<file path="src/rtl/sprite_bram_arbiter_pkg.sv">
`default_nettype none
// ============================================================================
// sprite_bram_arbiter_pkg : shared constants and id-width helper
// Rev 1.0
// ============================================================================
package sprite_bram_arbiter_pkg;

  localparam int STATS_W              = 16;
  localparam int BRAM_LATENCY_DEFAULT = 2;

  // Never returns less than 1 so a one-bit id field always exists.
  function automatic int clog2(input int n);
    int r;
    r = 0;
    while ((1 << r) < n) r++;
    return (r < 1) ? 1 : r;
  endfunction

endpackage
`default_nettype wire

</file>
<file path="src/rtl/sprite_bram_arbiter_rr_arbiter.sv">
`default_nettype none
// ============================================================================
// rr_arbiter : combinational round-robin pick, search starts after last
// Rev 1.0
// ============================================================================
module rr_arbiter
  import sprite_bram_arbiter_pkg::*;
#(
  parameter int N   = 4,
  parameter int IDW = clog2(N)
) (
  input  logic [N-1:0]   req,
  input  logic [IDW-1:0] last,
  output logic [N-1:0]   grant,
  output logic [IDW-1:0] idx
);

  logic           found;
  logic [IDW-1:0] j;

  always_comb begin
    grant = '0;
    idx   = '0;
    found = 1'b0;
    j     = '0;
    for (int k = 1; k <= N; k++) begin
      j = IDW'((int'(last) + k) % N);
      if (!found && req[j]) begin
        found    = 1'b1;
        grant[j] = 1'b1;
        idx      = j;
      end
    end
  end

endmodule
`default_nettype wire

</file>
<file path="src/rtl/sprite_bram_arbiter.sv">
`default_nettype none
// ============================================================================
// sprite_bram_arbiter : round-robin share of one sprite BRAM read port
// Optional per-frame contention stats: SPRITE_ARB_STATS_EN.   Rev 1.0
// ============================================================================
module sprite_bram_arbiter
  import sprite_bram_arbiter_pkg::*;
#(
  parameter int NUM_REQ      = 4,
  parameter int ADDR_W       = 16,
  parameter int DATA_W       = 1,
  parameter int BRAM_LATENCY = BRAM_LATENCY_DEFAULT
) (
  input  logic                      clk,
  input  logic                      reset_n,
  input  logic [NUM_REQ-1:0]        req,
  input  logic [NUM_REQ*ADDR_W-1:0] req_adr,
  output logic [NUM_REQ-1:0]        grant,
  output logic [ADDR_W-1:0]         bram_adr,
  input  logic [DATA_W-1:0]         bram_dout,
  output logic [NUM_REQ-1:0]        rsp_valid,
  output logic [DATA_W-1:0]         rsp_data,
  input  logic                      vsync,
  output logic [STATS_W-1:0]        conflict_count
);

  localparam int ID_W  = clog2(NUM_REQ);
  localparam int DEPTH = BRAM_LATENCY + 1;

  logic [NUM_REQ-1:0]          arb_grant;
  logic [ID_W-1:0]             win_idx;
  logic                        granted;
  logic [ID_W-1:0]             last_q, last_d;
  logic [ADDR_W-1:0]           bram_adr_q, bram_adr_d;
  logic [DEPTH-1:0]            pv_q, pv_d;
  logic [DEPTH-1:0][ID_W-1:0]  pid_q, pid_d;
  logic [NUM_REQ-1:0]          rsp_valid_q, rsp_valid_d;
  logic [DATA_W-1:0]           rsp_data_q, rsp_data_d;

  rr_arbiter #(.N(NUM_REQ), .IDW(ID_W)) u_rr_arbiter (
    .req   (req),
    .last  (last_q),
    .grant (arb_grant),
    .idx   (win_idx)
  );

  // Held in reset, nothing may be accepted even though req is live.
  assign grant   = reset_n ? arb_grant : '0;
  assign granted = |grant;

  always_comb begin
    last_d      = granted ? win_idx : last_q;
    bram_adr_d  = granted ? req_adr[win_idx*ADDR_W +: ADDR_W] : '0;
    pv_d        = {pv_q[DEPTH-2:0], granted};
    pid_d       = {pid_q[DEPTH-2:0], win_idx};
    rsp_valid_d = pv_q[DEPTH-1] ? (NUM_REQ'(1) << pid_q[DEPTH-1]) : '0;
    rsp_data_d  = pv_q[DEPTH-1] ? bram_dout : '0;
  end

  always_ff @(posedge clk or negedge reset_n) begin
    if (!reset_n) begin
      last_q      <= ID_W'(NUM_REQ - 1);
      bram_adr_q  <= '0;
      pv_q        <= '0;
      pid_q       <= '0;
      rsp_valid_q <= '0;
      rsp_data_q  <= '0;
    end else begin
      last_q      <= last_d;
      bram_adr_q  <= bram_adr_d;
      pv_q        <= pv_d;
      pid_q       <= pid_d;
      rsp_valid_q <= rsp_valid_d;
      rsp_data_q  <= rsp_data_d;
    end
  end

  assign bram_adr  = bram_adr_q;
  assign rsp_valid = rsp_valid_q;
  assign rsp_data  = rsp_data_q;

`ifdef SPRITE_ARB_STATS_EN
  logic               vsync_q, vsync_d;
  logic [STATS_W-1:0] cnt_q, cnt_d;
  logic [STATS_W-1:0] cc_q, cc_d;
  logic               conflict;

  // The frame boundary cycle itself seeds the new frame's count.
  always_comb begin
    vsync_d  = vsync;
    conflict = ($countones(req) >= 2);
    cnt_d    = cnt_q;
    cc_d     = cc_q;
    if (vsync && !vsync_q) begin
      cc_d  = cnt_q;
      cnt_d = conflict ? STATS_W'(1) : '0;
    end else if (conflict && (cnt_q != '1)) begin
      cnt_d = cnt_q + 1'b1;
    end
  end

  always_ff @(posedge clk or negedge reset_n) begin
    if (!reset_n) begin
      vsync_q <= 1'b0;
      cnt_q   <= '0;
      cc_q    <= '0;
    end else begin
      vsync_q <= vsync_d;
      cnt_q   <= cnt_d;
      cc_q    <= cc_d;
    end
  end

  assign conflict_count = cc_q;
`else
  logic unused_vsync;
  assign unused_vsync   = vsync;
  assign conflict_count = '0;
`endif

endmodule
`default_nettype wire
</file>
<file path="config.mk">
export PLATFORM = ihp-sg13g2
export DESIGN_NAME = sprite_bram_arbiter
export DESIGN_NICKNAME = d
export VERILOG_FILES = /design/src/rtl/sprite_bram_arbiter_pkg.sv /design/src/rtl/sprite_bram_arbiter_rr_arbiter.sv /design/src/rtl/sprite_bram_arbiter.sv
export SDC_FILE = /design/constraint.sdc
export NUM_CORES = 1
export LEC_CHECK = 0
export ABC_CLOCK_PERIOD_IN_PS = 1100
export CAP_MARGIN = 25
export CORE_ASPECT_RATIO = 1.1
export CORE_MARGIN = 22
export CORE_UTILIZATION = 28
export DETAILED_ROUTE_END_ITERATION = 10
export DONT_BUFFER_PORTS = 1
export HOLD_SLACK_MARGIN = 0.02
export PLACE_DENSITY_LB_ADDON = 0.25
export SETUP_SLACK_MARGIN = 0.1
export SLEW_MARGIN = 20
export SYNTH_ARGS = -nofsm -noshare
export SYNTH_HDL_FRONTEND = slang
export SYNTH_HIERARCHICAL = 1
export SYNTH_SLANG_ARGS = --single-unit
</file>
<file path="constraint.sdc">
create_clock -name clk -period 1.1 [get_ports clk]
set_input_delay 0.22 -clock clk [delete_from_list [all_inputs] [get_ports clk]]
set_output_delay 0.22 -clock clk [all_outputs]
set_load 0.02 [all_outputs]
</file>
==> results of run 1 <==
path summary, 6_finish.rpt:
| kind | end | slack, ns | start | cells after the start |
|---|---|---|---|---|
| worst max register to register | bram_adr[0] | -0.08 | last_q[1] | 8 |
| max in group asynchronous | bram_adr[3] | 0.96 | reset_n | 0 |
| min in group asynchronous | bram_adr[13] | 0.10 | reset_n | 0 |
| worst min-delay path | rsp_data | 0.09 | bram_dout | 1 |
| worst max-delay path | grant[3] | -0.10 | last_q[1] | 7 |
| worst min register to register | pid_d[4] | 0.19 | pid_d[2] | 0 |
worst max-delay path: cells and delay by family (launching register included):
family          cells  cell delay, ns
flops               1            0.20
compound gates      2            0.17
buf+inv             3            0.20
simple gates        2            0.20
power by group through the flow:
stage | sequential [mW] | clock (mW) | combinational, mW
3_5_place_dp | 2.35 | 0 | 1.49
5_1_grt | 2.36 | 0.616 | 1.76
2_1_floorplan | 2.29 | 0 | 1.33
6_report | 2.34 | 0.547 | 1.66
4_1_cts | 2.34 | 0.571 | 1.60
3_3_place_gp | 2.35 | 0 | 1.45
cells by family after synthesis:
family,count (synthesis),synth area share (%)
AO/OA/AOI/OAI,15,4.56
other,1,0.231
flip-flops,32,49.9
buffers and inverters,36,12.1
multiplexers,19,21.1
AND/OR/NAND/NOR,41,12.0
final cells by class:
cell class / count / area (µm²) / share of cell area, %
inverter: 13 / 83.5 / 2.37
multi-input combinational: 75 / 1250 / 35.5
sequential: 32 / 1570 / 44.6
timing repair buffer: 28 / 370 / 10.5
tie: 16 / 116 / 3.30
clock buffer: 9 / 131 / 3.71
metrics by stage:
| step | worst slack (ns) | setup TNS, ns |
|---|---|---|
| 2_1_floorplan | -0.121 | -1.36 |
| 3_3_place_gp | -0.150 | -2.38 |
| 3_5_place_dp | -0.173 | -2.77 |
| 4_1_cts | -0.118 | -1.96 |
| 5_1_grt | -0.192 | -3.04 |
| 6_report | -0.100 | -1.41 |
per-layer routing:
layer | track usage (%) | part of all wire, %
Metal2 | 11.1 | 53
Metal4 | 0 | 0.40
Metal5 | 0 | 0
Metal3 | 7.27 | 46
state kept, by name, indices dropped and copies added, names as in the netlist:
register and count:
bram_adr 16, rsp_valid 4, pid_q 2, rsp_data 1, last_q 2, pid_d 4, pv_q 3
cell usage in the layout, fill, tap and decap left out, types with 3 or more instances in the layout:
cell type / netlist / final
sg13g2_dfrbpq_1: 32 / 30
sg13g2_and2_2: 0 / 4
sg13g2_buf_8: 4 / 4
sg13g2_buf_1: 16 / 17
sg13g2_nor2b_2: 0 / 5
sg13g2_mux4_1: 16 / 16
sg13g2_nor2_1: 6 / 5
sg13g2_a21oi_2: 0 / 4
sg13g2_inv_1: 13 / 10
sg13g2_o21ai_1: 8 / 8
sg13g2_nor2b_1: 18 / 13
sg13g2_buf_4: 0 / 12
sg13g2_mux2_1: 3 / 3
sg13g2_tielo: 1 / 16
timing repair:
action	CTS	global route
endpoints found under the setup margin	24	24
gates resized for setup	18	9
pin swaps	5	3
setup buffers	3	2
==> implementation parameters, run 1 <==
Parameter                              Value

Place
  Final weighted congestion of routability-driven global placement    0.615
  Port bufs    0
  Placed wire-length estimate    6250 µm
  Number of cells in the design after placement    159
  Area post-placement    3240 µm²

Logic synthesis
  Post-Syn Area    3140 µm²
  Top cell type by total area after synthesis    sg13g2_dfrbpq_1
  Unique masters post-synth    21
  Most area-consuming cells after synthesis    sg13g2_dfrbpq_1 (50%), sg13g2_mux4_1 (19%), sg13g2_nor2b_1 (5.2%)
  Area share of the largest cell type after synthesis    49.9%
  Cell count after synthesis    144
  Sequential share of the synthesized area    49.9%
  Primary FF master, synth    sg13g2_dfrbpq_1
  Number of synthesized register bits    32
  Syn_area_per_cell    21.8 µm²
  Top post-synthesis cells by count    sg13g2_dfrbpq_1 (32), sg13g2_nor2b_1 (18), sg13g2_buf_1 (16), sg13g2_mux4_1 (16), sg13g2_inv_1 (13)
  Warning count from the yosys run    4
  Library cell with the highest instance count after synthesis    sg13g2_dfrbpq_1

Worst setup path
  Peak per-stage delay on the critical path    0.20 ns
  Type of the worst setup path    reg2out
  Crit-path most repeated cell    sg13g2_buf_1
  Critical path launch point type    register
  Maximum fanout along the worst path    8
  Required time of the worst setup path    0.88 ns
  Max stage delay cell, worst path    sg13g2_dfrbpq_2
  Data arrival at the endpoint of the critical path    0.98 ns
  Critical Path Sink Type    output pin
  Critical Path, Cell by Cell    inv_4 > buf_1 > nor2b_1 > o21ai_1 > a21oi_2 > buf_1 > and2_2

Power and ir drop
  Switching share of power    23.5%
  Clock power frac    12.0%
  Lkg Pwr    493 nW
  Seq pwr share    51.4%
  Switching power    1.07 mW
  Internal power    3.48 mW
  Maximum ir drop on the vdd rail    4.24 mV
  Power share of the combinational group    36.5%
  Total Power    4.55 mW
  Power per Cell Area    1290 nW/µm²

STA
  Setup-failing EPs final    23
  Final critical-path share of the clock period    109%
  Final period demand of the worst path    1.20 ns
  Worst slew margin    93.7%
  Setup slack of the critical path after layout    -0.100 ns
  Slew Limit Fails    0
  Max Clk Rate    833 MHz
  Number of hold violations in the final report    0
  Final Hold Slack    0.0906 ns
  Pins over their fanout limit    0
  Clk_skew    0.00323 ns
  Unrepaired setup endpoints after global routing    true
  Worst Tran Pin Value    0.159 ns

Clock tree
  Hold Buf Count CTS    0
  Number of CTS-inserted buffers    9
  Clock transition at path regs    0.04 ns
  Clock sink count    32
  Buffer levels on the longest clock path    2
  Clock H-tree levels    3
  Source-to-sink clock delay at the later pin of the worst-skew pair    0.21 ns
  Clock tree root buffer cell    sg13g2_buf_4
  CTS tree    built

Floorplan
  Starting density of the core    28.4%
  Core footprint    11,000 µm²
  Placement row count    29
  DIE HEIGHT    155 µm
  Die outline area    22,500 µm²
  DIE WIDTH    145 µm
  Number of well-tap cells placed    0
  I/O pins    113

Drt
  Vias after detailed routing    1,065
  DRT antenna net count    0
  Wl on Metal2    3880 µm
  Routed len/inst    42.1 µm
  Number of iterations in the first detailed-routing pass    4
  Final WL    7280 µm
  Metal3 WL post-DR    3370 µm
  Count of unresolved DRC violations after routing    0
  Via-to-Cell Ratio    6.16
  Length of routed Metal4 wiring    29 µm
  First-iteration detailed-routing DRC count    65

Final layout
  # nets final    247
  Non-filler instance count after layout    173
  Antenna fix cells    0
  Layout overhead on the synthesized area    12.2%
  Layout cell share with drive strength beyond 1    24.9%
  Filler Cells Inserted    713
  Cell area after layout    3520 µm²
  Core utilization of the finished layout    31.9%

Global routing
  First-pass GRT wire length    9970 µm
  Antenna violations before repair    0
  Largest net degree at the start of global routing    38
  Total Routing Usage GR    4.47%
  Vias in the first global route    1,158
  Overflow left after global routing    0

Run
  Max-cap violations    0

Outcome
  Result of the run    finished with violations
  Failing checks    negative setup slack

Worst hold path
  Class of the worst hold path    in2reg
(Power assumes the default switching activity.)
==> inputs of run 2 (changes only) <==
Settings changed: CELL_PAD_IN_SITES_DETAIL_PLACEMENT from default to 0, CELL_PAD_IN_SITES_GLOBAL_PLACEMENT from default to 2, CTS_BUF_LIST from default to sg13g2_buf_8, PLACE_DENSITY from default to 0.74, PLACE_DENSITY_LB_ADDON 0.25 to default.
==> implementation parameters, run 2 (synthesis gave the netlist of run 1 again) <==
Parameter                              Value

Outcome
  Result of the run    finished with violations
  Failing checks    negative setup slack

Power and ir drop
  Switching share of power    22.7%
  Power per Cell Area    1360 nW/µm²
  Power share of the combinational group    34.9%
  Clock power frac    18.0%
  Internal power    3.84 mW
  Switching power    1.13 mW
  Lkg Pwr    490 nW
  Seq pwr share    47.1%
  Maximum ir drop on the vdd rail    12.5 mV

Place
  Port bufs    0
  Final weighted congestion of routability-driven global placement    0.604
  Area post-placement    3300 µm²
  Placed wire-length estimate    5940 µm

Global routing
  Vias in the first global route    1,097
  Antenna violations before repair    0
  First-pass GRT wire length    9680 µm
  Total Routing Usage GR    4.29%
  Largest net degree at the start of global routing    38
  Overflow left after global routing    0

Drt
  Via-to-Cell Ratio    6.18
  Final WL    7020 µm
  Number of iterations in the first detailed-routing pass    4
  Vias after detailed routing    1,075
  Count of unresolved DRC violations after routing    0
  First-iteration detailed-routing DRC count    47
  Routed len/inst    40.3 µm
  DRT antenna net count    0

Floorplan
  Core footprint    11,000 µm²
  Number of well-tap cells placed    0
  Die outline area    22,500 µm²
  DIE WIDTH    145 µm
  DIE HEIGHT    155 µm
  Starting density of the core    28.4%
  I/O pins    113
  Placement row count    29

STA
  Clk_skew    0.00115 ns
  Number of hold violations in the final report    0
  Setup slack of the critical path after layout    -0.108 ns
  Final critical-path share of the clock period    110%
  Unrepaired setup endpoints after global routing    true
  Max Clk Rate    828 MHz
  Final sum of negative setup slack    -1.52 ns
  Setup-failing EPs final    22
  Pins over their fanout limit    0
  Slew Limit Fails    0
  Worst slew margin    94.8%
  Final period demand of the worst path    1.21 ns
  Worst Tran Pin Value    0.130 ns
  Final Hold Slack    0.146 ns

Clock tree
  Source-to-sink clock delay at the later pin of the worst-skew pair    0.17 ns
  Buffer levels on the longest clock path    2
  Clock sink count    32
  Clock H-tree levels    3
  Clock tree root buffer cell    sg13g2_buf_8
  Number of CTS-inserted buffers    9
  Hold Buf Count CTS    0
  CTS tree    built
  Clock transition at path regs    0.02 ns

Final layout
  Layout overhead on the synthesized area    16.3%
  # nets final    248
  Cell area after layout    3650 µm²
  Max reg flops    16
  Antenna fix cells    0
  Core utilization of the finished layout    33.1%
  Commonest non-fill, non-tap cells in the layout    sg13g2_dfrbpq_1 (30), sg13g2_mux4_1 (16), sg13g2_nor2b_1 (16), sg13g2_tielo (16), sg13g2_buf_8 (16)
  Layout cell share with drive strength beyond 1    25.3%
  Most common cell after layout, fill and taps aside    sg13g2_dfrbpq_1

Worst setup path
  Required time of the worst setup path    1.15 ns
  Data arrival at the endpoint of the critical path    1.26 ns
  Critical path launch point type    register
  Type of the worst setup path    reg2reg
  Critical Path Sink Type    register
  Worst-case reg-to-reg path depth    8
  Maximum fanout along the worst path    7

Run
  Max-cap violations    0

Worst hold path
  Class of the worst hold path    in2async
## run 2: cell types whose count changed in the layout (fill, tap and decap cells not counted), sizes merged
cell / before / now
buf: 37 / 38
## run 2: per-stage QoR
step	instances	setup slack (ns)	power (mW)
detailed placement	161	-0.141	3.93
global placement	161	-0.105	3.87
global route	174	-0.168	5.19
finish	174	-0.108	4.97
CTS	172	-0.114	4.95
floorplan	159	-0.121	3.62
## run 2: what timing repair did
action,CTS,global route
resized for setup,15,8
setup buffers,2,2
setup endpoints to repair,24,24
pin swaps,9,5
## run 2: metal layers
layer / up-vias / part of all wire, % / global-route usage [%] / wire, µm
Metal5: - / 0 / 0 / 0
Metal4: 0 / 2.5 / 0 / 175
Metal3: 38 / 44 / 6.60 / 3090
Metal2: 464 / 53 / 11.2 / 3750
Metal1: 573 / - / - / -
## run 2: power groups by stage
stage	Sequential (mW)	Combinational, mW	Clock, mW
after CTS	2.35	1.67	0.923
after global placement	2.35	1.53	0
after floorplan	2.29	1.33	0
after detailed placement	2.35	1.58	0
after global routing	2.37	1.85	0.965
final	2.34	1.73	0.894
## run 2: worst paths after layout
path | from | to | slack, ns
min | reset_n | bram_adr[9] | 0.15
min in group clk | bram_dout | rsp_data | 0.15
max | last_q[1] | bram_adr[10] | -0.11
max in group asynchronous | reset_n | bram_adr[15] | 0.92
max reg2reg | last_q[1] | bram_adr[10] | -0.11
min reg2reg | pid_d[5] | pid_q[5] | 0.19
## run 2: final cells by class
class	count	area, µm²
fillers	699	7400
flip-flops and latches	32	1570
multi-input cells	75	1240
repair buffers	29	428
clock buffers	9	212
tie cells	16	116
inverters	13	88.9
## run 2: worst max-delay path, cell delays in order, from the launching register on
cell             delay [ns]
sg13g2_dfrbpq_2        0.19
sg13g2_inv_4           0.04
sg13g2_mux2_1          0.16
sg13g2_a22oi_1         0.11
sg13g2_o21ai_1         0.10
sg13g2_buf_8           0.11
sg13g2_buf_16          0.08
sg13g2_mux4_1          0.20
sg13g2_nor2b_2         0.10
==> inputs of run 3 (changes only) <==
Settings changed: BUFFER_PORTS_ARGS from default to -buffer_cell sg13g2_buf_2, CORE_UTILIZATION 28 to 26, DONT_BUFFER_PORTS 1 to default, PLACE_DENSITY 0.74 to 0.88, SLEW_MARGIN 20 to default.
==> implementation parameters, run 3 (synthesis gave the netlist of run 1 again) <==
Parameter                              Value

Final layout
  Antenna fix cells    0
  Max reg flops    16
  Layout cell share with drive strength beyond 1    47.9%
  Most common cell after layout, fill and taps aside    sg13g2_buf_2
  Commonest non-fill, non-tap cells in the layout    sg13g2_buf_2 (98), sg13g2_dfrbpq_1 (31), sg13g2_buf_1 (27)
  Filler Cells Inserted    758
  Layout overhead on the synthesized area    45.7%
  # nets final    354
  Cell area after layout    4580 µm²
  Non-filler instance count after layout    280

Worst setup path
  Worst-case reg-to-reg path depth    9
  Reg-to-Reg End    last_q[1]
  Critical Path Sink Type    register
  Critical Path, Cell by Cell    inv_4 > buf_2 > nor2b_2 > o21ai_1 > a21oi_2 > nor4_2 > nand2b_2 > buf_1 > mux2_1
  Maximum fanout along the worst path    8
  Launch instance of the worst register-to-register path    last_q[1]
  Data arrival at the endpoint of the critical path    1.24 ns
  Register-to-register path setup slack    -0.1 ns
  Peak per-stage delay on the critical path    0.19 ns
  Max stage delay cell, worst path    sg13g2_dfrbpq_2
  Type of the worst setup path    reg2reg
  Critical Path Start    last_q[1]
  Required time of the worst setup path    1.15 ns
  Critical path launch point type    register

Floorplan
  I/O pins    113
  Die outline area    23,700 µm²
  DIE WIDTH    149 µm
  Placement row count    30
  Core footprint    11,900 µm²
  DIE HEIGHT    159 µm
  Number of well-tap cells placed    0
  Starting density of the core    26.5%

Power and ir drop
  Power per Cell Area    1130 nW/µm²
  Maximum ir drop on the vdd rail    14.0 mV
  Lkg Pwr    490 nW
  Total Power    5.16 mW

STA
  Worst slew margin    91.3%
  Setup slack of the critical path after layout    -0.0991 ns
  Final Hold Slack    0.191 ns
  Final sum of negative setup slack    -1.27 ns
  Number of hold violations in the final report    0
  Final period demand of the worst path    1.20 ns
  Unrepaired setup endpoints after global routing    true
  Slew Limit Fails    0
  Pins over their fanout limit    0
  Final critical-path share of the clock period    109%
  Setup-failing EPs final    23
  Worst Tran Pin Value    0.218 ns
  Clk_skew    0.000939 ns
  Max Clk Rate    834 MHz

Clock tree
  Number of CTS-inserted buffers    9
  Source-to-sink clock delay at the later pin of the worst-skew pair    0.16 ns
  Buffer levels on the longest clock path    2
  Clock sink count    32
  Clock transition at path regs    0.02 ns
  CTS tree    built
  Clock tree root buffer cell    sg13g2_buf_8
  Clock H-tree levels    3

Place
  Port bufs    95
  Area post-placement    4180 µm²
  Number of cells in the design after placement    265
  Final weighted congestion of routability-driven global placement    0.622
  Placed wire-length estimate    6730 µm

Drt
  First-iteration detailed-routing DRC count    58
  Vias after detailed routing    1,369
  Number of iterations in the first detailed-routing pass    4
  Final WL    7830 µm
  DRT antenna net count    0
  Routed len/inst    28.0 µm
  Count of unresolved DRC violations after routing    0
  Via-to-Cell Ratio    4.89

Run
  Max-cap violations    0

Worst hold path
  Destination of the worst hold path    pid_q[5]
  Class of the worst hold path    reg2reg
  WHS Path Cells    0
  Critical hold path startpoint    pid_d[5]

Global routing
  Largest net degree at the start of global routing    9
  Total Routing Usage GR    4.56%
  First-pass GRT wire length    11,300 µm
  Antenna violations before repair    0
  Vias in the first global route    1,524
  Overflow left after global routing    0

Outcome
  Result of the run    finished with violations
  Failing checks    negative setup slack
run 3: cell count changes in the layout (fill, tap and decap cells not counted), sizes merged:
cell,delta
buf,+106
run 3: what timing repair did:
item,CTS,global route
endpoints found under the hold margin,0,0
hold buffers,0,0
setup endpoints to repair,23,23
pin swaps,6,7
setup buffers,3,3
gates resized for setup,11,11
run 3: worst max-delay path by stage:
stage,to,slack (ns),cells after the start
2_1_floorplan,bram_adr[10],-0.12,9
3_3_place_gp,bram_adr[8],-0.21,8
3_5_place_dp,bram_adr[7],-0.23,9
4_1_cts,last_q[0],-0.12,9
5_1_grt,last_q[1],-0.16,9
6_report,last_q[1],-0.1,9
run 3: layout make-up:
type / count / area (µm²) / area share (%)
inverters: 13 / 83.5 / 1.82
multi-input cells: 75 / 1240 / 27.1
flip-flops and latches: 32 / 1570 / 34.3
repair buffers: 135 / 1360 / 29.6
clock buffers: 9 / 212 / 4.64
tie cells: 16 / 116 / 2.54
run 3: report_power, final:
group          total (mW)  internal (mW)  switching [mW]
Combinational        2.08           1.28           0.804
Clock               0.898          0.598           0.300
Sequential           2.17           2.10          0.0762
Total                5.16           3.97            1.18
run 3: stage by stage:
stage	util, %	worst slack (ns)
2_1_floorplan	-	-0.121
3_3_place_gp	35.2	-0.209
3_5_place_dp	35.2	-0.227
4_1_cts	37.6	-0.124
5_1_grt	38.6	-0.161
6_report	38.6	-0.0991
run 3: critical path: cells and delay by family, from the launching register on:
family                 cells  cell delay (ns)
multiplexers               1             0.16
AND/OR/NAND/NOR            3             0.32
flip-flops                 1             0.19
AO/OA/AOI/OAI              2             0.20
buffers and inverters      3             0.23
run 3: metal layers:
layer	wire length, µm	track usage, %	up-vias
Metal5	0	0	-
Metal4	7	0	0
Metal3	3200	6.61	4
Metal2	4620	12.2	582
Metal1	-	-	783
